==> src/rtl/inst_enc_pkg.sv <==
// Shared opcode/funct3 constants, FSM state type and encoder result type for inst_enc.
// Encoding values match the RV32I base opcode map used by the decode stage.
package inst_enc_pkg;

  localparam logic [6:0] OP_LUI    = 7'b0110111;
  localparam logic [6:0] OP_AUIPC  = 7'b0010111;
  localparam logic [6:0] OP_JAL    = 7'b1101111;
  localparam logic [6:0] OP_JALR   = 7'b1100111;
  localparam logic [6:0] OP_LOAD   = 7'b0000011;
  localparam logic [6:0] OP_IMM    = 7'b0010011;
  localparam logic [6:0] OP_STORE  = 7'b0100011;
  localparam logic [6:0] OP_BRANCH = 7'b1100011;
  localparam logic [6:0] OP_OP     = 7'b0110011;
  localparam logic [6:0] OP_SYSTEM = 7'b1110011;

  localparam logic [2:0] F3_SLL     = 3'b001;
  localparam logic [2:0] F3_SRL     = 3'b101;
  localparam logic [2:0] F3_PRIV    = 3'b000;
  localparam logic [2:0] F3_CSR_RSV = 3'b100;

  localparam logic [31:0] INST_NOP = 32'h0000_0013;

  typedef enum logic [1:0] {
    ST_IDLE = 2'd0,
    ST_RUN  = 2'd1,
    ST_DONE = 2'd2
  } state_t;

  typedef struct packed {
    logic [31:0] word;
    logic        err;
  } enc_t;

  // True when v, read as two's complement, fits in an n-bit signed field.
  function automatic logic fits_signed(input logic [31:0] v, input int unsigned n);
    logic [31:0] s;
    s = 32'($signed(v) >>> (n - 1));
    return (s == '0) || (s == '1);
  endfunction

endpackage

==> src/rtl/inst_enc_if.sv <==
// Field-bundle input, ROM write port and status outputs of inst_enc.
// slave = encoder side, master = producer/ROM side.
interface inst_enc_if #(
  parameter int ADDR_W = 12
);
  logic              start;
  logic              in_valid;
  logic              in_ready;
  logic [6:0]        in_opcode;
  logic [4:0]        in_rd;
  logic [4:0]        in_rs1;
  logic [4:0]        in_rs2;
  logic [2:0]        in_funct3;
  logic [6:0]        in_funct7;
  logic [31:0]       in_imm;
  logic              in_last;
  logic              rom_we;
  logic [ADDR_W-1:0] rom_addr;
  logic [31:0]       rom_wdata;
  logic              rom_ready;
  logic              done;
  logic              enc_err;
  logic [7:0]        err_cnt;

  modport slave (
    input  start, in_valid, in_opcode, in_rd, in_rs1, in_rs2, in_funct3,
           in_funct7, in_imm, in_last, rom_ready,
    output in_ready, rom_we, rom_addr, rom_wdata, done, enc_err, err_cnt
  );

  modport master (
    output start, in_valid, in_opcode, in_rd, in_rs1, in_rs2, in_funct3,
           in_funct7, in_imm, in_last, rom_ready,
    input  in_ready, rom_we, rom_addr, rom_wdata, done, enc_err, err_cnt
  );
endinterface

==> src/rtl/inst_enc_fifo.sv <==
// Synchronous DEPTH x W FIFO with full/empty flags; head word is visible combinationally.
// Push when full and pop when empty are ignored.
module inst_enc_fifo #(
  parameter int DEPTH = 4,
  parameter int W     = 32
) (
  input  logic         i_clk,
  input  logic         i_rst,
  input  logic         i_push,
  input  logic [W-1:0] i_data,
  input  logic         i_pop,
  output logic [W-1:0] o_data,
  output logic         o_full,
  output logic         o_empty
);
  localparam int AW = $clog2(DEPTH);

  logic [AW:0]  r_wptr;
  logic [AW:0]  r_rptr;
  logic [W-1:0] r_mem [DEPTH];
  logic         w_push;
  logic         w_pop;

  assign w_push  = i_push && !o_full;
  assign w_pop   = i_pop && !o_empty;
  assign o_empty = (r_wptr == r_rptr);
  // The extra pointer bit tells a full ring from an empty one.
  assign o_full  = (r_wptr[AW] != r_rptr[AW]) && (r_wptr[AW-1:0] == r_rptr[AW-1:0]);
  assign o_data  = r_mem[r_rptr[AW-1:0]];

  always_ff @(posedge i_clk or posedge i_rst) begin
    if (i_rst) begin
      r_wptr <= '0;
      r_rptr <= '0;
    end else begin
      if (w_push) r_wptr <= r_wptr + 1'b1;
      if (w_pop)  r_rptr <= r_rptr + 1'b1;
    end
  end

  always_ff @(posedge i_clk) begin
    if (w_push) r_mem[r_wptr[AW-1:0]] <= i_data;
  end

endmodule

==> src/rtl/inst_enc.sv <==
// RV32I encoder: packs field bundles into words, buffers them, writes them to ROM sequentially.
// Optional INST_ENC_CSR_EN enables SYSTEM/CSR encoding; otherwise opcode 1110011 is unknown.
module inst_enc
  import inst_enc_pkg::*;
#(
  parameter int ADDR_W     = 12,
  parameter int BASE_ADDR  = 0,
  parameter int FIFO_DEPTH = 4
) (
  input  logic       clk,
  input  logic       rst,
  inst_enc_if.slave  bus
);
  localparam logic [ADDR_W-1:0] LP_BASE = ADDR_W'(BASE_ADDR);

  state_t            r_state;
  logic [ADDR_W-1:0] r_addr;
  logic              r_last_seen;
  logic              r_done;
  logic              r_enc_err;
  logic [7:0]        r_err_cnt;

  logic [6:0]  w_op;
  logic [4:0]  w_rd;
  logic [4:0]  w_rs1;
  logic [4:0]  w_rs2;
  logic [2:0]  w_f3;
  logic [6:0]  w_f7;
  logic [31:0] w_imm;
  enc_t        w_enc;
  logic        w_accept;
  logic        w_pop;
  logic        w_full;
  logic        w_empty;
  logic [31:0] w_head;

  assign w_op  = bus.in_opcode;
  assign w_rd  = bus.in_rd;
  assign w_rs1 = bus.in_rs1;
  assign w_rs2 = bus.in_rs2;
  assign w_f3  = bus.in_funct3;
  assign w_f7  = bus.in_funct7;
  assign w_imm = bus.in_imm;

  // Unknown forms fall through to the default: NOP plus an error.
  always_comb begin
    w_enc.word = INST_NOP;
    w_enc.err  = 1'b1;
    case (w_op)
      OP_LUI, OP_AUIPC: begin
        w_enc.word = {w_imm[31:12], w_rd, w_op};
        w_enc.err  = 1'b0;
      end
      OP_JAL: begin
        w_enc.word = {w_imm[20], w_imm[10:1], w_imm[11], w_imm[19:12], w_rd, w_op};
        w_enc.err  = !fits_signed(w_imm, 21) || w_imm[0];
      end
      OP_JALR, OP_LOAD: begin
        w_enc.word = {w_imm[11:0], w_rs1, w_f3, w_rd, w_op};
        w_enc.err  = !fits_signed(w_imm, 12);
      end
      OP_IMM: begin
        if (w_f3 == F3_SLL || w_f3 == F3_SRL)
          w_enc.word = {w_f7, w_imm[4:0], w_rs1, w_f3, w_rd, w_op};
        else
          w_enc.word = {w_imm[11:0], w_rs1, w_f3, w_rd, w_op};
        w_enc.err = !fits_signed(w_imm, 12);
      end
      OP_STORE: begin
        w_enc.word = {w_imm[11:5], w_rs2, w_rs1, w_f3, w_imm[4:0], w_op};
        w_enc.err  = !fits_signed(w_imm, 12);
      end
      OP_BRANCH: begin
        w_enc.word = {w_imm[12], w_imm[10:5], w_rs2, w_rs1, w_f3, w_imm[4:1], w_imm[11], w_op};
        w_enc.err  = !fits_signed(w_imm, 13) || w_imm[0];
      end
      OP_OP: begin
        w_enc.word = {w_f7, w_rs2, w_rs1, w_f3, w_rd, w_op};
        w_enc.err  = 1'b0;
      end
`ifdef INST_ENC_CSR_EN
      OP_SYSTEM: begin
        if (w_f3 != F3_PRIV && w_f3 != F3_CSR_RSV) begin
          w_enc.word = {w_imm[11:0], w_rs1, w_f3, w_rd, w_op};
          w_enc.err  = 1'b0;
        end
      end
`endif
      default: ;
    endcase
  end

  assign bus.in_ready = (r_state == ST_RUN) && !w_full && !r_last_seen;
  assign w_accept     = bus.in_valid && bus.in_ready;
  assign w_pop        = !w_empty && bus.rom_ready;

  inst_enc_fifo #(
    .DEPTH (FIFO_DEPTH),
    .W     (32)
  ) u_fifo (
    .i_clk   (clk),
    .i_rst   (rst),
    .i_push  (w_accept),
    .i_data  (w_enc.word),
    .i_pop   (w_pop),
    .o_data  (w_head),
    .o_full  (w_full),
    .o_empty (w_empty)
  );

  assign bus.rom_we    = !w_empty;
  assign bus.rom_addr  = r_addr;
  assign bus.rom_wdata = w_empty ? 32'h0 : w_head;
  assign bus.done      = r_done;
  assign bus.enc_err   = r_enc_err;
  assign bus.err_cnt   = r_err_cnt;

  always_ff @(posedge clk or posedge rst) begin
    if (rst) begin
      r_state     <= ST_IDLE;
      r_addr      <= LP_BASE;
      r_last_seen <= 1'b0;
      r_done      <= 1'b0;
      r_enc_err   <= 1'b0;
      r_err_cnt   <= 8'd0;
    end else begin
      r_enc_err <= w_accept && w_enc.err;
      if (w_accept && w_enc.err && r_err_cnt != 8'hFF)
        r_err_cnt <= r_err_cnt + 8'd1;
      if (w_pop)
        r_addr <= r_addr + 1'b1;
      if (w_accept && bus.in_last)
        r_last_seen <= 1'b1;
      case (r_state)
        ST_IDLE, ST_DONE: begin
          if (bus.start) begin
            r_state     <= ST_RUN;
            r_addr      <= LP_BASE;
            r_last_seen <= 1'b0;
            r_err_cnt   <= 8'd0;
            r_done      <= 1'b0;
          end
        end
        ST_RUN: begin
          // An empty FIFO means no write is outstanding either.
          if (r_last_seen && w_empty) begin
            r_state <= ST_DONE;
            r_done  <= 1'b1;
          end
        end
        default: r_state <= ST_IDLE;
      endcase
    end
  end

endmodule

==> src/flat_wrapper.sv <==
// flat-port wrapper written by rule: the top's interface ports become plain ports
module inst_enc_flat import inst_enc_pkg::*;
#(
  parameter int ADDR_W     = 12,
  parameter int BASE_ADDR  = 0,
  parameter int FIFO_DEPTH = 4
)
  (clk, rst, bus_start, bus_in_valid, bus_in_opcode, bus_in_rd, bus_in_rs1, bus_in_rs2, bus_in_funct3, bus_in_funct7, bus_in_imm, bus_in_last, bus_rom_ready, bus_in_ready, bus_rom_we, bus_rom_addr, bus_rom_wdata, bus_done, bus_enc_err, bus_err_cnt);
  inst_enc_if #(.ADDR_W(ADDR_W)) bus_i ();
  input  logic clk;
  input  logic rst;
  input wire logic [$bits(bus_i.start)-1:0] bus_start;
  input wire logic [$bits(bus_i.in_valid)-1:0] bus_in_valid;
  input wire logic [$bits(bus_i.in_opcode)-1:0] bus_in_opcode;
  input wire logic [$bits(bus_i.in_rd)-1:0] bus_in_rd;
  input wire logic [$bits(bus_i.in_rs1)-1:0] bus_in_rs1;
  input wire logic [$bits(bus_i.in_rs2)-1:0] bus_in_rs2;
  input wire logic [$bits(bus_i.in_funct3)-1:0] bus_in_funct3;
  input wire logic [$bits(bus_i.in_funct7)-1:0] bus_in_funct7;
  input wire logic [$bits(bus_i.in_imm)-1:0] bus_in_imm;
  input wire logic [$bits(bus_i.in_last)-1:0] bus_in_last;
  input wire logic [$bits(bus_i.rom_ready)-1:0] bus_rom_ready;
  output wire logic [$bits(bus_i.in_ready)-1:0] bus_in_ready;
  output wire logic [$bits(bus_i.rom_we)-1:0] bus_rom_we;
  output wire logic [$bits(bus_i.rom_addr)-1:0] bus_rom_addr;
  output wire logic [$bits(bus_i.rom_wdata)-1:0] bus_rom_wdata;
  output wire logic [$bits(bus_i.done)-1:0] bus_done;
  output wire logic [$bits(bus_i.enc_err)-1:0] bus_enc_err;
  output wire logic [$bits(bus_i.err_cnt)-1:0] bus_err_cnt;
  assign bus_i.start = bus_start;
  assign bus_i.in_valid = bus_in_valid;
  assign bus_i.in_opcode = bus_in_opcode;
  assign bus_i.in_rd = bus_in_rd;
  assign bus_i.in_rs1 = bus_in_rs1;
  assign bus_i.in_rs2 = bus_in_rs2;
  assign bus_i.in_funct3 = bus_in_funct3;
  assign bus_i.in_funct7 = bus_in_funct7;
  assign bus_i.in_imm = bus_in_imm;
  assign bus_i.in_last = bus_in_last;
  assign bus_i.rom_ready = bus_rom_ready;
  assign bus_in_ready = bus_i.in_ready;
  assign bus_rom_we = bus_i.rom_we;
  assign bus_rom_addr = bus_i.rom_addr;
  assign bus_rom_wdata = bus_i.rom_wdata;
  assign bus_done = bus_i.done;
  assign bus_enc_err = bus_i.enc_err;
  assign bus_err_cnt = bus_i.err_cnt;
  inst_enc #(.ADDR_W(ADDR_W), .BASE_ADDR(BASE_ADDR), .FIFO_DEPTH(FIFO_DEPTH)) u_core (.clk(clk), .rst(rst), .bus(bus_i));
endmodule
==> config.mk <==
export PLATFORM = asap7
export DESIGN_NAME = inst_enc_flat
export DESIGN_NICKNAME = d
export VERILOG_FILES = /design/src/rtl/inst_enc_pkg.sv /design/src/rtl/inst_enc_if.sv /design/src/rtl/inst_enc_fifo.sv /design/src/rtl/inst_enc.sv /design/src/flat_wrapper.sv
export SDC_FILE = /design/constraint.sdc
export NUM_CORES = 1
export LEC_CHECK = 0
export BUFFER_PORTS_ARGS = -buffer_cell BUFx2_ASAP7_75t_R
export CORE_ASPECT_RATIO = 1.2
export CORE_MARGIN = 1.5
export CORE_UTILIZATION = 30
export CORNER = WC
export DETAILED_ROUTE_END_ITERATION = 10
export REMOVE_ABC_BUFFERS = 1
export SLEW_MARGIN = 20
export SYNTH_ARGS = -nofsm -noshare
export SYNTH_HDL_FRONTEND = slang
export SYNTH_HIERARCHICAL = 1
export SYNTH_MINIMUM_KEEP_SIZE = 0
export SYNTH_SLANG_ARGS = --single-unit
export TNS_END_PERCENT = 20
==> constraint.sdc <==
# times in ps, capacitances in fF
create_clock -name clk -period 830 [get_ports clk]
set_input_delay 124.5 -clock clk [delete_from_list [all_inputs] [get_ports clk]]
set_output_delay 124.5 -clock clk [all_outputs]
set_load 1 [all_outputs]
==> impl_results.md, run 1 <==
* Status: complete, no violations
* DRT iter0 DRCs at 151
* GRT Overall Usage at 6.48%
* Synth top area cells: DFFHQNx1, DFFASRHQNx1, AO21x1, AND3x1, NAND2x1
* Fill cells at 1985
* Mapped Area at 126 um^2
* Die height at around 25 um
* Clk sinks at 159
* Fmax at 1300 MHz
* DR WL M3 at 1.43 mm
* Share of post-route cells with drive strength above 1 at 33.8%
* Number of global-route vias before repair at 8270
* R2R Setup Slk at 106 ps
* Final WS setup at 60.6 ps
* Slowest stage cell on the critical path: BUFx2
* Post-CTS setup buffers at 0
* Vias at 9093
* Clock buffer count from CTS at 17
* Cell variety after synth at 39
* First-pass GRT wire length at roughly 4.6 mm
* Final WL at ~3 mm
* Cell Count Post-Placement at between 1k and 1.5k
* R2r startpoint: u_core/u_fifo/r_wptr[1]
* Syn Area/Cell at approximately 0.12 um^2
* Worst EP required at ~710 ps
* Worst vdd ir at between 3 and 4 mV
* Wire length per cell at 2.27 um
* H-Tree Level Count at 4
* Grt ovf at 0
* Area Overhead vs Synth at 15.5%
* Critical path class: flip-flop to output pin
* Root buffer cell: BUFx8
* #FFs+latches synth at 159
* Crit-path leading delay family: buffers and inverters
* Pwr Density at 7340 nW/um^2
* CP Launch Point: u_core/u_fifo/r_rptr[0]
* Commonest non-fill, non-tap cell in the layout: INVx1
* Routed M2 length at 1.26 mm
* Die X-Extent at roughly 22 um
* ANT cells at 0
* Core box area at 414 um^2
* Dpl hpwl at 2.09 mm
* Fin crit period at ~770 ps
* Via density at 6.86
* Min-Delay Path Class: input port to asynchronous set/reset pin
* Sequential cell area fraction in the yosys report at ~39%
* Max_cap viols at 0
* Syn Inst Count at 1027
* Port-buffer cells at 125
* Final Skew at between 8 and 9 ps
* Crit path capture type: output pin
* Crit-path max FO at 37
* Slew Viols, Final at 0
* Commonest non-fill, non-tap cells in the layout: INVx1, BUFx2, DFFHQNx1
* Largest net degree at the start of global routing at 99
* Final Non-Filler Cells at 1326
* Setup Viol. Count Final at 0
* CP Depth at 6
* Slew @ Worst Pin at 227 ps
* Asr flop ratio synth at 19.5%
* Clock transition at path regs at about 20 ps
* Worst Path Buf+Inv at 4
* Worst Path Arrival at 645 ps
* Final hold vios at 0
* Critical path startpoint category: flip-flop
* CTS tree: done
* Gpl congestion at around 0.55
* Length of routed M4 wiring at 242 um
* Final ANT Viol Nets at 0
* Starting Density at 30.5%
* Area share of the largest cell type after synthesis at 29.6%
* Synth Warn # at 34
* Remaining DRCs at 0
* RSZ-0062 raised after global routing: no
* Die area at between 500 and 600 um^2
* # IOs at about 130
* Insertion delay to the later sink of the worst-skew pair at roughly 110 ps
* Setup Slack @ Placement at roughly 110 ps
* Cell taking the most area after synthesis: DFFHQNx1
* Tot Pwr at 1.07 mW
* Max clock buf depth at 2
* Nets at 1219
* Rel. slew slack at 29.2%
* FP Rows at 82
* Fin Setup TNS at 0 ps
* Cts repair resizes at 0
* Critical Path Max Stage Delay at about 120 ps
* Main synth FF type: DFFHQNx1
* P_leak at 1760 nW
* CTS Hold Bufs at 0
* Tcrit/Tclk final at about 93%
* DRT Pass-1 Iters at 4
* Reg2reg path depth at 12
* Cell mode on critical path: BUFx2
* Ordered list of cells on the worst path: BUFx2 -> INVx2 -> BUFx2 -> AO21x1 -> AND2x2 -> BUFx2
-- where the power goes --
part	switching (mW)	leakage, nW	internal (mW)
clock	0.0908	156	0.128
sequential	0.0507	410	0.302
combinational	0.236	1200	0.258
-- flip-flops by register name, summed over array words and instances, names as in the netlist --
register / flops
u_core/u_fifo/r_mem: 128
u_core/bus.err_cnt: 8
u_core/bus.done: 1
u_core/r_state: 2
u_core/bus.rom_addr: 12
u_core/u_fifo/r_rptr: 3
u_core/bus.enc_err: 1
u_core/u_fifo/r_wptr: 3
u_core/r_last_seen: 1
-- metrics by stage --
stage	utilization [%]	hold WS [ps]	area, um^2
2_1_floorplan	-	77.0	121
3_3_place_gp	32.8	79.2	136
3_5_place_dp	32.8	80.5	136
4_1_cts	35.1	33.4	145
5_1_grt	35.2	33.3	146
6_report	35.2	33.9	146
-- final timing paths --
path                                              end
max                                  bus_rom_wdata[3]
min                           u_core/u_fifo/r_rptr[2]
max reg2reg                 u_core/u_fifo/r_mem[0][2]
min reg2reg                u_core/u_fifo/r_mem[2][11]
max in group asynchronous       u_core/bus.err_cnt[7]
min in group clk                   u_core/r_last_seen
-- cells in the mapped netlist, drive strengths merged, types with 13 or more instances --
cell	count
DFFASRHQN	31
NAND2	83
OR3	16
OA211	43
NOR2	74
AND2	42
BUF	73
DFFHQN	128
AO22	13
INV	140
AND3	82
OR4	14
AO21	171
OR2	17
OA21	36
-- metal layers --
metal  GRT usage [%]  part of all wire, %
M7                 0                    0
M6                 0                    0
M5              1.47                  2.5
M4              1.94                  8.1
M3              12.9                   47
M2              15.2                   42
-- logic make-up (layout without fill, tap and decap cells) --
family	after synthesis	in the layout	share of synthesized area, %
AO/OA/AOI/OAI	296	296	24.5
XOR/XNOR	11	11	1.45
buffers and inverters	213	311	10.4
flip-flops	159	159	38.9
other	2	39	0.0694
AND/OR/NAND/NOR	346	346	24.7
-- area by class of cell --
| class | count | area, um^2 | share of cell area (%) |
|---|---|---|---|
| well taps | 164 | 4.78 | 3.28 |
| clock buffers | 19 | 5.82 | 3.99 |
| repair buffers | 139 | 10.9 | 7.47 |
| clock inverters | 13 | 3.37 | 2.31 |
| multi-input cells | 653 | 63.9 | 43.8 |
| inverters | 140 | 6.17 | 4.23 |
| tie cells | 39 | 1.71 | 1.17 |
| flip-flops and latches | 159 | 49.1 | 33.7 |
No activity file was read; power rests on OpenSTA's default activity.
==> inputs of run 2 (changes only) <==
--- a/config.mk
+++ b/config.mk
@@ -11,6 +11,7 @@
 export CORE_UTILIZATION = 30
 export CORNER = WC
 export DETAILED_ROUTE_END_ITERATION = 10
+export MAX_ROUTING_LAYER = M5
 export REMOVE_ABC_BUFFERS = 1
 export SLEW_MARGIN = 20
 export SYNTH_ARGS = -nofsm -noshare
==> impl_results.md, run 2 (synthesis results as in run 1) <==
* Rel. slew slack at 30.3% (was 29.2%)
* R2R Setup Slk at 115 ps (was 106 ps)
* Worst Path Buf+Inv at 3 (was 4)
* Vias at 9109 (was 9093)
* Insertion delay to the later sink of the worst-skew pair at 113 ps (was 112 ps)
* ANT cells at 0 (unchanged)
* Nets at 1219 (unchanged)
* Worst Path Arrival at 659 ps (was 645 ps)
* Setup Viol. Count Final at 0 (unchanged)
* H-Tree Level Count at 4 (unchanged)
* Fin crit period at 784 ps (was 769 ps)
* Final Non-Filler Cells at 1326 (unchanged)
* Critical path startpoint category: flip-flop (unchanged)
* Ordered list of cells on the worst path: BUFx5 -> BUFx6f -> NAND2x1 -> OA211x2 -> AO21x1 -> AND2x2 -> BUFx2 (was BUFx2 -> INVx2 -> BUFx2 -> AO21x1 -> AND2x2 -> BUFx2)
* DRT Pass-1 Iters at 4 (unchanged)
* Core box area at 414 um^2 (unchanged)
* Slew @ Worst Pin at 223 ps (was 227 ps)
* Worst EP required at 706 ps (about the same)
* Dpl hpwl at 2.05 mm (was 2.09 mm)
* Share of post-route cells with drive strength above 1 at 33.8% (unchanged)
* Fmax at 1280 MHz (was 1300 MHz)
* Clk sinks at 159 (unchanged)
* Commonest non-fill, non-tap cell in the layout: INVx1 (unchanged)
* Die height at 25.5 um (unchanged)
* Remaining DRCs at 0 (unchanged)
* Starting Density at 30.5% (unchanged)
* Crit path capture type: output pin (unchanged)
* Fin util at 34.9% (was 35.2%)
* R2r startpoint: u_core/u_fifo/r_wptr[1] (unchanged)
* Largest net degree at the start of global routing at 78 (was 99)
* Status: complete, no violations (unchanged)
* CTS tree: done (unchanged)
* CTS Hold Bufs at 0 (unchanged)
* Max_cap viols at 0 (unchanged)
* Die area at 553 um^2 (unchanged)
* Min-Delay Path Class: input port to asynchronous set/reset pin (unchanged)
* Cell Count Post-Placement at 1292 (unchanged)
* Final WS setup at 46.4 ps (was 60.6 ps)
* DRT iter0 DRCs at 131 (was 151)
* Setup Slack @ Placement at 121 ps (was 114 ps)
* Gpl congestion at 0.583 (was 0.548)
* Area Overhead vs Synth at 14.4% (was 15.5%)
* Final ANT Viol Nets at 0 (unchanged)
* RSZ-0062 raised after global routing: no (unchanged)
* Wire length per cell at 2.26 um (was 2.27 um)
* P_leak at 1770 nW (was 1760 nW)
* Via density at 6.87 (was 6.86)
* Root buffer cell: BUFx8 (unchanged)
* Commonest non-fill, non-tap cells in the layout: INVx1, BUFx2, DFFHQNx1 (unchanged)
* Critical path class: flip-flop to output pin (unchanged)
* Slowest stage cell on the critical path: BUFx5 (was BUFx2)
* Clock buffer count from CTS at 17 (unchanged)
* Clock transition at path regs at 19 ps (was 20 ps)
* Post-CTS setup buffers at 0 (unchanged)
* Slew Viols, Final at 0 (unchanged)
* First-pass GRT wire length at 4.55 mm (was 4.58 mm)
* Grt ovf at 0 (unchanged)
* CP Launch Point: u_core/u_fifo/r_rptr[1] (was u_core/u_fifo/r_rptr[0])
* Tcrit/Tclk final at 94.4% (was 92.7%)
* Die X-Extent at 21.7 um (unchanged)
* Number of global-route vias before repair at 8501 (was 8270)
* Max clock buf depth at 2 (unchanged)
* Crit-path leading delay family: buffers and inverters (unchanged)
* GRT Overall Usage at 8.43% (was 6.48%)
* Critical Path Max Stage Delay at 121 ps (about the same)
* Final WL at 3.00 mm (was 3.01 mm)
* # IOs at 126 (unchanged)
* Port-buffer cells at 125 (unchanged)
* Cts repair resizes at 0 (unchanged)
* Pwr Density at 7480 nW/um^2 (was 7340 nW/um^2)
* Final hold vios at 0 (unchanged)
* Worst vdd ir at 2.41 mV (was 3.08 mV)
* FP Rows at 82 (unchanged)
* Fill cells at 1981 (was 1985)
* Final Skew at 8.12 ps (was 8.66 ps)
* Crit-path max FO at 77 (was 37)
* Max FFs per register at 128 (unchanged)
[run 2: changes by cell type in the layout (fill, tap and decap cells not counted), moves of 2 or more]
cell and change:
CKINVDCx8 -4, INVx5 +3, INVx3 +2, INVx6 -2, CKINVDCx5p33 -2, CKINVDCx6p67 -2
BUFx16f -2, BUFx10 +5
[run 2: final timing paths]
path,end,depth (start not counted)
setup / recovery,bus_rom_wdata[26],7
hold / removal,u_core/u_fifo/r_rptr[0],2
setup reg to reg,u_core/u_fifo/r_mem[0][27],12
hold reg to reg,u_core/u_fifo/r_mem[1][11],1
max in group asynchronous,u_core/bus.rom_addr[3],3
min in group clk,u_core/r_last_seen,3
[run 2: layout make-up]
type	count	area, um^2	area share, %
Sequential cell	159	49.1	34.0
Inverter	140	6.17	4.28
Tie cell	39	1.71	1.18
Clock inverter	8	0.933	0.647
Tap cell	164	4.78	3.32
Clock buffer	24	7.12	4.93
Multi-Input combinational cell	653	63.9	44.3
Timing Repair Buffer	139	10.6	7.36
[run 2: layer usage]
metal | up-vias | global-route usage (%) | routed length, um
M2 | 4929 | 15.1 | 1300
M1 | 3639 | - | -
M3 | 468 | 12.9 | 1420
M6 | 0 | - | 0
M7 | - | - | 0
M5 | 0 | 1.67 | 88
M4 | 73 | 1.78 | 192
[run 2: stage by stage]
| stage | setup TNS [ps] | total power [mW] | instance area, um^2 | hold WS (ps) |
|---|---|---|---|---|
| after floorplan | -108184 | 0.774 | 121 | 77.0 |
| after global placement | 0 | 0.854 | 136 | 79.5 |
| after detailed placement | 0 | 0.856 | 136 | 80.7 |
| after CTS | 0 | 1.08 | 144 | 33.2 |
| after global routing | 0 | 1.12 | 144 | 34.3 |
| final | 0 | 1.08 | 144 | 34.6 |
[run 2: power by group]
group	switching [mW]	internal (mW)	total, mW
clock	0.0796	0.148	0.228
sequential	0.0502	0.303	0.353
combinational	0.238	0.259	0.498
total	0.368	0.710	1.08
==> inputs of run 3 (changes only) <==
--- a/config.mk
+++ b/config.mk
@@ -12,7 +12,6 @@
 export CORNER = WC
 export DETAILED_ROUTE_END_ITERATION = 10
 export MAX_ROUTING_LAYER = M5
-export REMOVE_ABC_BUFFERS = 1
 export SLEW_MARGIN = 20
 export SYNTH_ARGS = -nofsm -noshare
 export SYNTH_HDL_FRONTEND = slang
==> impl_results.md, run 3 (synthesis results as in run 1) <==
* Crit-path max FO at 38 (was 77)
* GRT busiest layer: M2 (unchanged)
* Crit path capture type: flip-flop (was output pin)
* WHS at 34.2 ps (was 34.6 ps)
* Reg2reg path depth at 11 (was 12)
* Rel. slew slack at 31.5% (was 30.3%)
* Critical Path Max Stage Delay at 131 ps (was 121 ps)
* Clk sinks at 159 (unchanged)
* # IOs at 126 (unchanged)
* Reg-to-Reg End: u_core/u_fifo/r_wptr[1] (was u_core/u_fifo/r_mem[0][27])
* Wire length per cell at 2.17 um (was 2.26 um)
* Max_cap viols at 0 (unchanged)
* Commonest non-fill, non-tap cells in the layout: BUFx2, INVx1, DFFHQNx1 (was INVx1, BUFx2, DFFHQNx1)
* Post-CTS setup buffers at 0 (unchanged)
* Setup Viol. Count Final at 0 (unchanged)
* DRT Pass-1 Iters at 4 (unchanged)
* Area Overhead vs Synth at 15.1% (was 14.4%)
* Slowest stage cell on the critical path: BUFx2 (was BUFx5)
* Tot Pwr at 1.06 mW (was 1.08 mW)
* Share of post-route cells with drive strength above 1 at 34.1% (was 33.8%)
* Die height at 25.5 um (unchanged)
* Tcrit/Tclk final at 86.4% (was 94.4%)
* Crit-path leading delay family: simple AND/OR/NAND/NOR gates (was buffers and inverters)
* R2r startpoint: u_core/u_fifo/r_rptr[2] (was u_core/u_fifo/r_wptr[1])
* M4 Use GR at 2.22% (was 1.78%)
* First-pass GRT wire length at 4.43 mm (was 4.55 mm)
* R2R Setup Slk at 113 ps (was 115 ps)
* Status: complete, no violations (unchanged)
* Routed M2 length at 1.24 mm (was 1.30 mm)
* Final hold vios at 0 (unchanged)
* Worst Path Arrival at 794 ps (was 659 ps)
* Setup Slack @ Placement at 117 ps (was 121 ps)
* CP Launch Point: u_core/u_fifo/r_rptr[2] (was u_core/u_fifo/r_rptr[1])
* Clock transition at path regs at 20 ps (was 19 ps)
* Via density at 6.77 (was 6.87)
* Worst EP required at 907 ps (was 706 ps)
* Die X-Extent at 21.7 um (unchanged)
* Min-Delay Path Class: input port to asynchronous set/reset pin (unchanged)
* Remaining DRCs at 0 (unchanged)
* M2 GRT Util at 14.5% (was 15.1%)
* Ordered list of cells on the worst path: XNOR2x2 -> OR3x1 -> INVx1 -> INVx1 -> AND4x1 -> NAND2x1 -> INVx1 -> OA31x2 -> BUFx2 -> AND2x2 -> XNOR2x1 (was BUFx5 -> BUFx6f -> NAND2x1 -> OA211x2 -> AO21x1 -> AND2x2 -> BUFx2)
* DRT iter0 DRCs at 199 (was 131)
* Number of global-route vias before repair at 8402 (was 8501)
* Length of routed M4 wiring at 238 um (was 192 um)
* Insertion delay to the later sink of the worst-skew pair at 113 ps (about the same)
* Fmax at 1390 MHz (was 1280 MHz)
* GRT Overall Usage at 8.18% (was 8.43%)
* Core box area at 414 um^2 (unchanged)
* Die area at 553 um^2 (unchanged)
* Starting Density at 30.5% (unchanged)
* Port-buffer cells at 125 (unchanged)
* Final WS setup at 113 ps (was 46.4 ps)
* Slew @ Worst Pin at 219 ps (was 223 ps)
* Max clock buf depth at 2 (unchanged)
* H-Tree Level Count at 4 (unchanged)
* Critical path startpoint category: flip-flop (unchanged)
* Slew Viols, Final at 0 (unchanged)
* CTS Hold Bufs at 0 (unchanged)
* Max FFs per register at 128 (unchanged)
* DR WL M3 at 1.36 mm (was 1.42 mm)
* Cell mode on critical path: INVx1
* Final Skew at 8.41 ps (was 8.12 ps)
* Vias at 9016 (was 9109)
* Clock buffer count from CTS at 17 (unchanged)
* Final ANT Viol Nets at 0 (unchanged)
* Nets at 1224 (was 1219)
* Dpl hpwl at 2.03 mm (was 2.05 mm)
* Root buffer cell: BUFx8 (unchanged)
* Final WL at 2.89 mm (was 3.00 mm)
* CTS tree: done (unchanged)
* ANT cells at 0 (unchanged)
* Largest net degree at the start of global routing at 88 (was 78)
* FP Rows at 82 (unchanged)
* Fin Setup TNS at 0 ps (unchanged)
* Worst Path Buf+Inv at 4 (was 3)
* Gpl congestion at 0.606 (was 0.583)
* Cts repair resizes at 0 (unchanged)
* GR Util M3 at 12.4% (was 12.9%)
* Fin crit period at 717 ps (was 784 ps)
* Pwr Density at 7310 nW/um^2 (was 7480 nW/um^2)
* RSZ-0062 raised after global routing: no (unchanged)
* Worst vdd ir at 1.93 mV (was 2.41 mV)
* Grt ovf at 0 (unchanged)
* P_leak at 1770 nW (about the same)
* Critical path class: flip-flop to flip-flop (was flip-flop to output pin)
==> run 3: changes by cell type in the layout (fill, tap and decap cells not counted), sizes merged <==
cell	change
CKINVDC	+4
BUF	+3
INV	-2
==> run 3: per-stage QoR <==
stage,std cells,utilization (%),cell area [um^2]
3_5_place_dp,1297,32.9,136
2_1_floorplan,1064,-,128
3_3_place_gp,1297,32.9,136
4_1_cts,1329,34.9,145
5_1_grt,1331,35.1,145
6_report,1331,35.1,145
==> run 3: layout make-up <==
type | count | area [um^2]
multi-input combinational | 653 | 63.9
timing repair buffer | 144 | 11.3
sequential | 159 | 49.1
fill | 1998 | 268
clock inverter | 10 | 2.11
inverter | 140 | 6.17
clock buffer | 22 | 6.17
tap | 164 | 4.78
tie | 39 | 1.71
==> run 3: worst max path at each step <==
stage	endpoint	cells after the start	slack, ps
floorplan	u_core/u_fifo/r_mem[1][23]	12	192
global placement	u_core/u_fifo/r_wptr[1]	11	130
detailed placement	u_core/u_fifo/r_wptr[1]	11	117
CTS	bus_rom_wdata[8]	7	12
global route	u_core/u_fifo/r_wptr[1]	11	83
finish	u_core/u_fifo/r_wptr[1]	11	113
==> run 3: where the power goes <==
part	internal, mW	switching [mW]
Combinational	0.261	0.237
Sequential	0.303	0.0476
Clock	0.130	0.0826
Total	0.693	0.367
==> run 3: routing by layer <==
layer  part of all wire, %  vias up
M1                       -     3649
M5                     1.9        0
M3                      47      405
M6                       0        0
M2                      43     4908
M4                     8.2       54
M7                       0        -
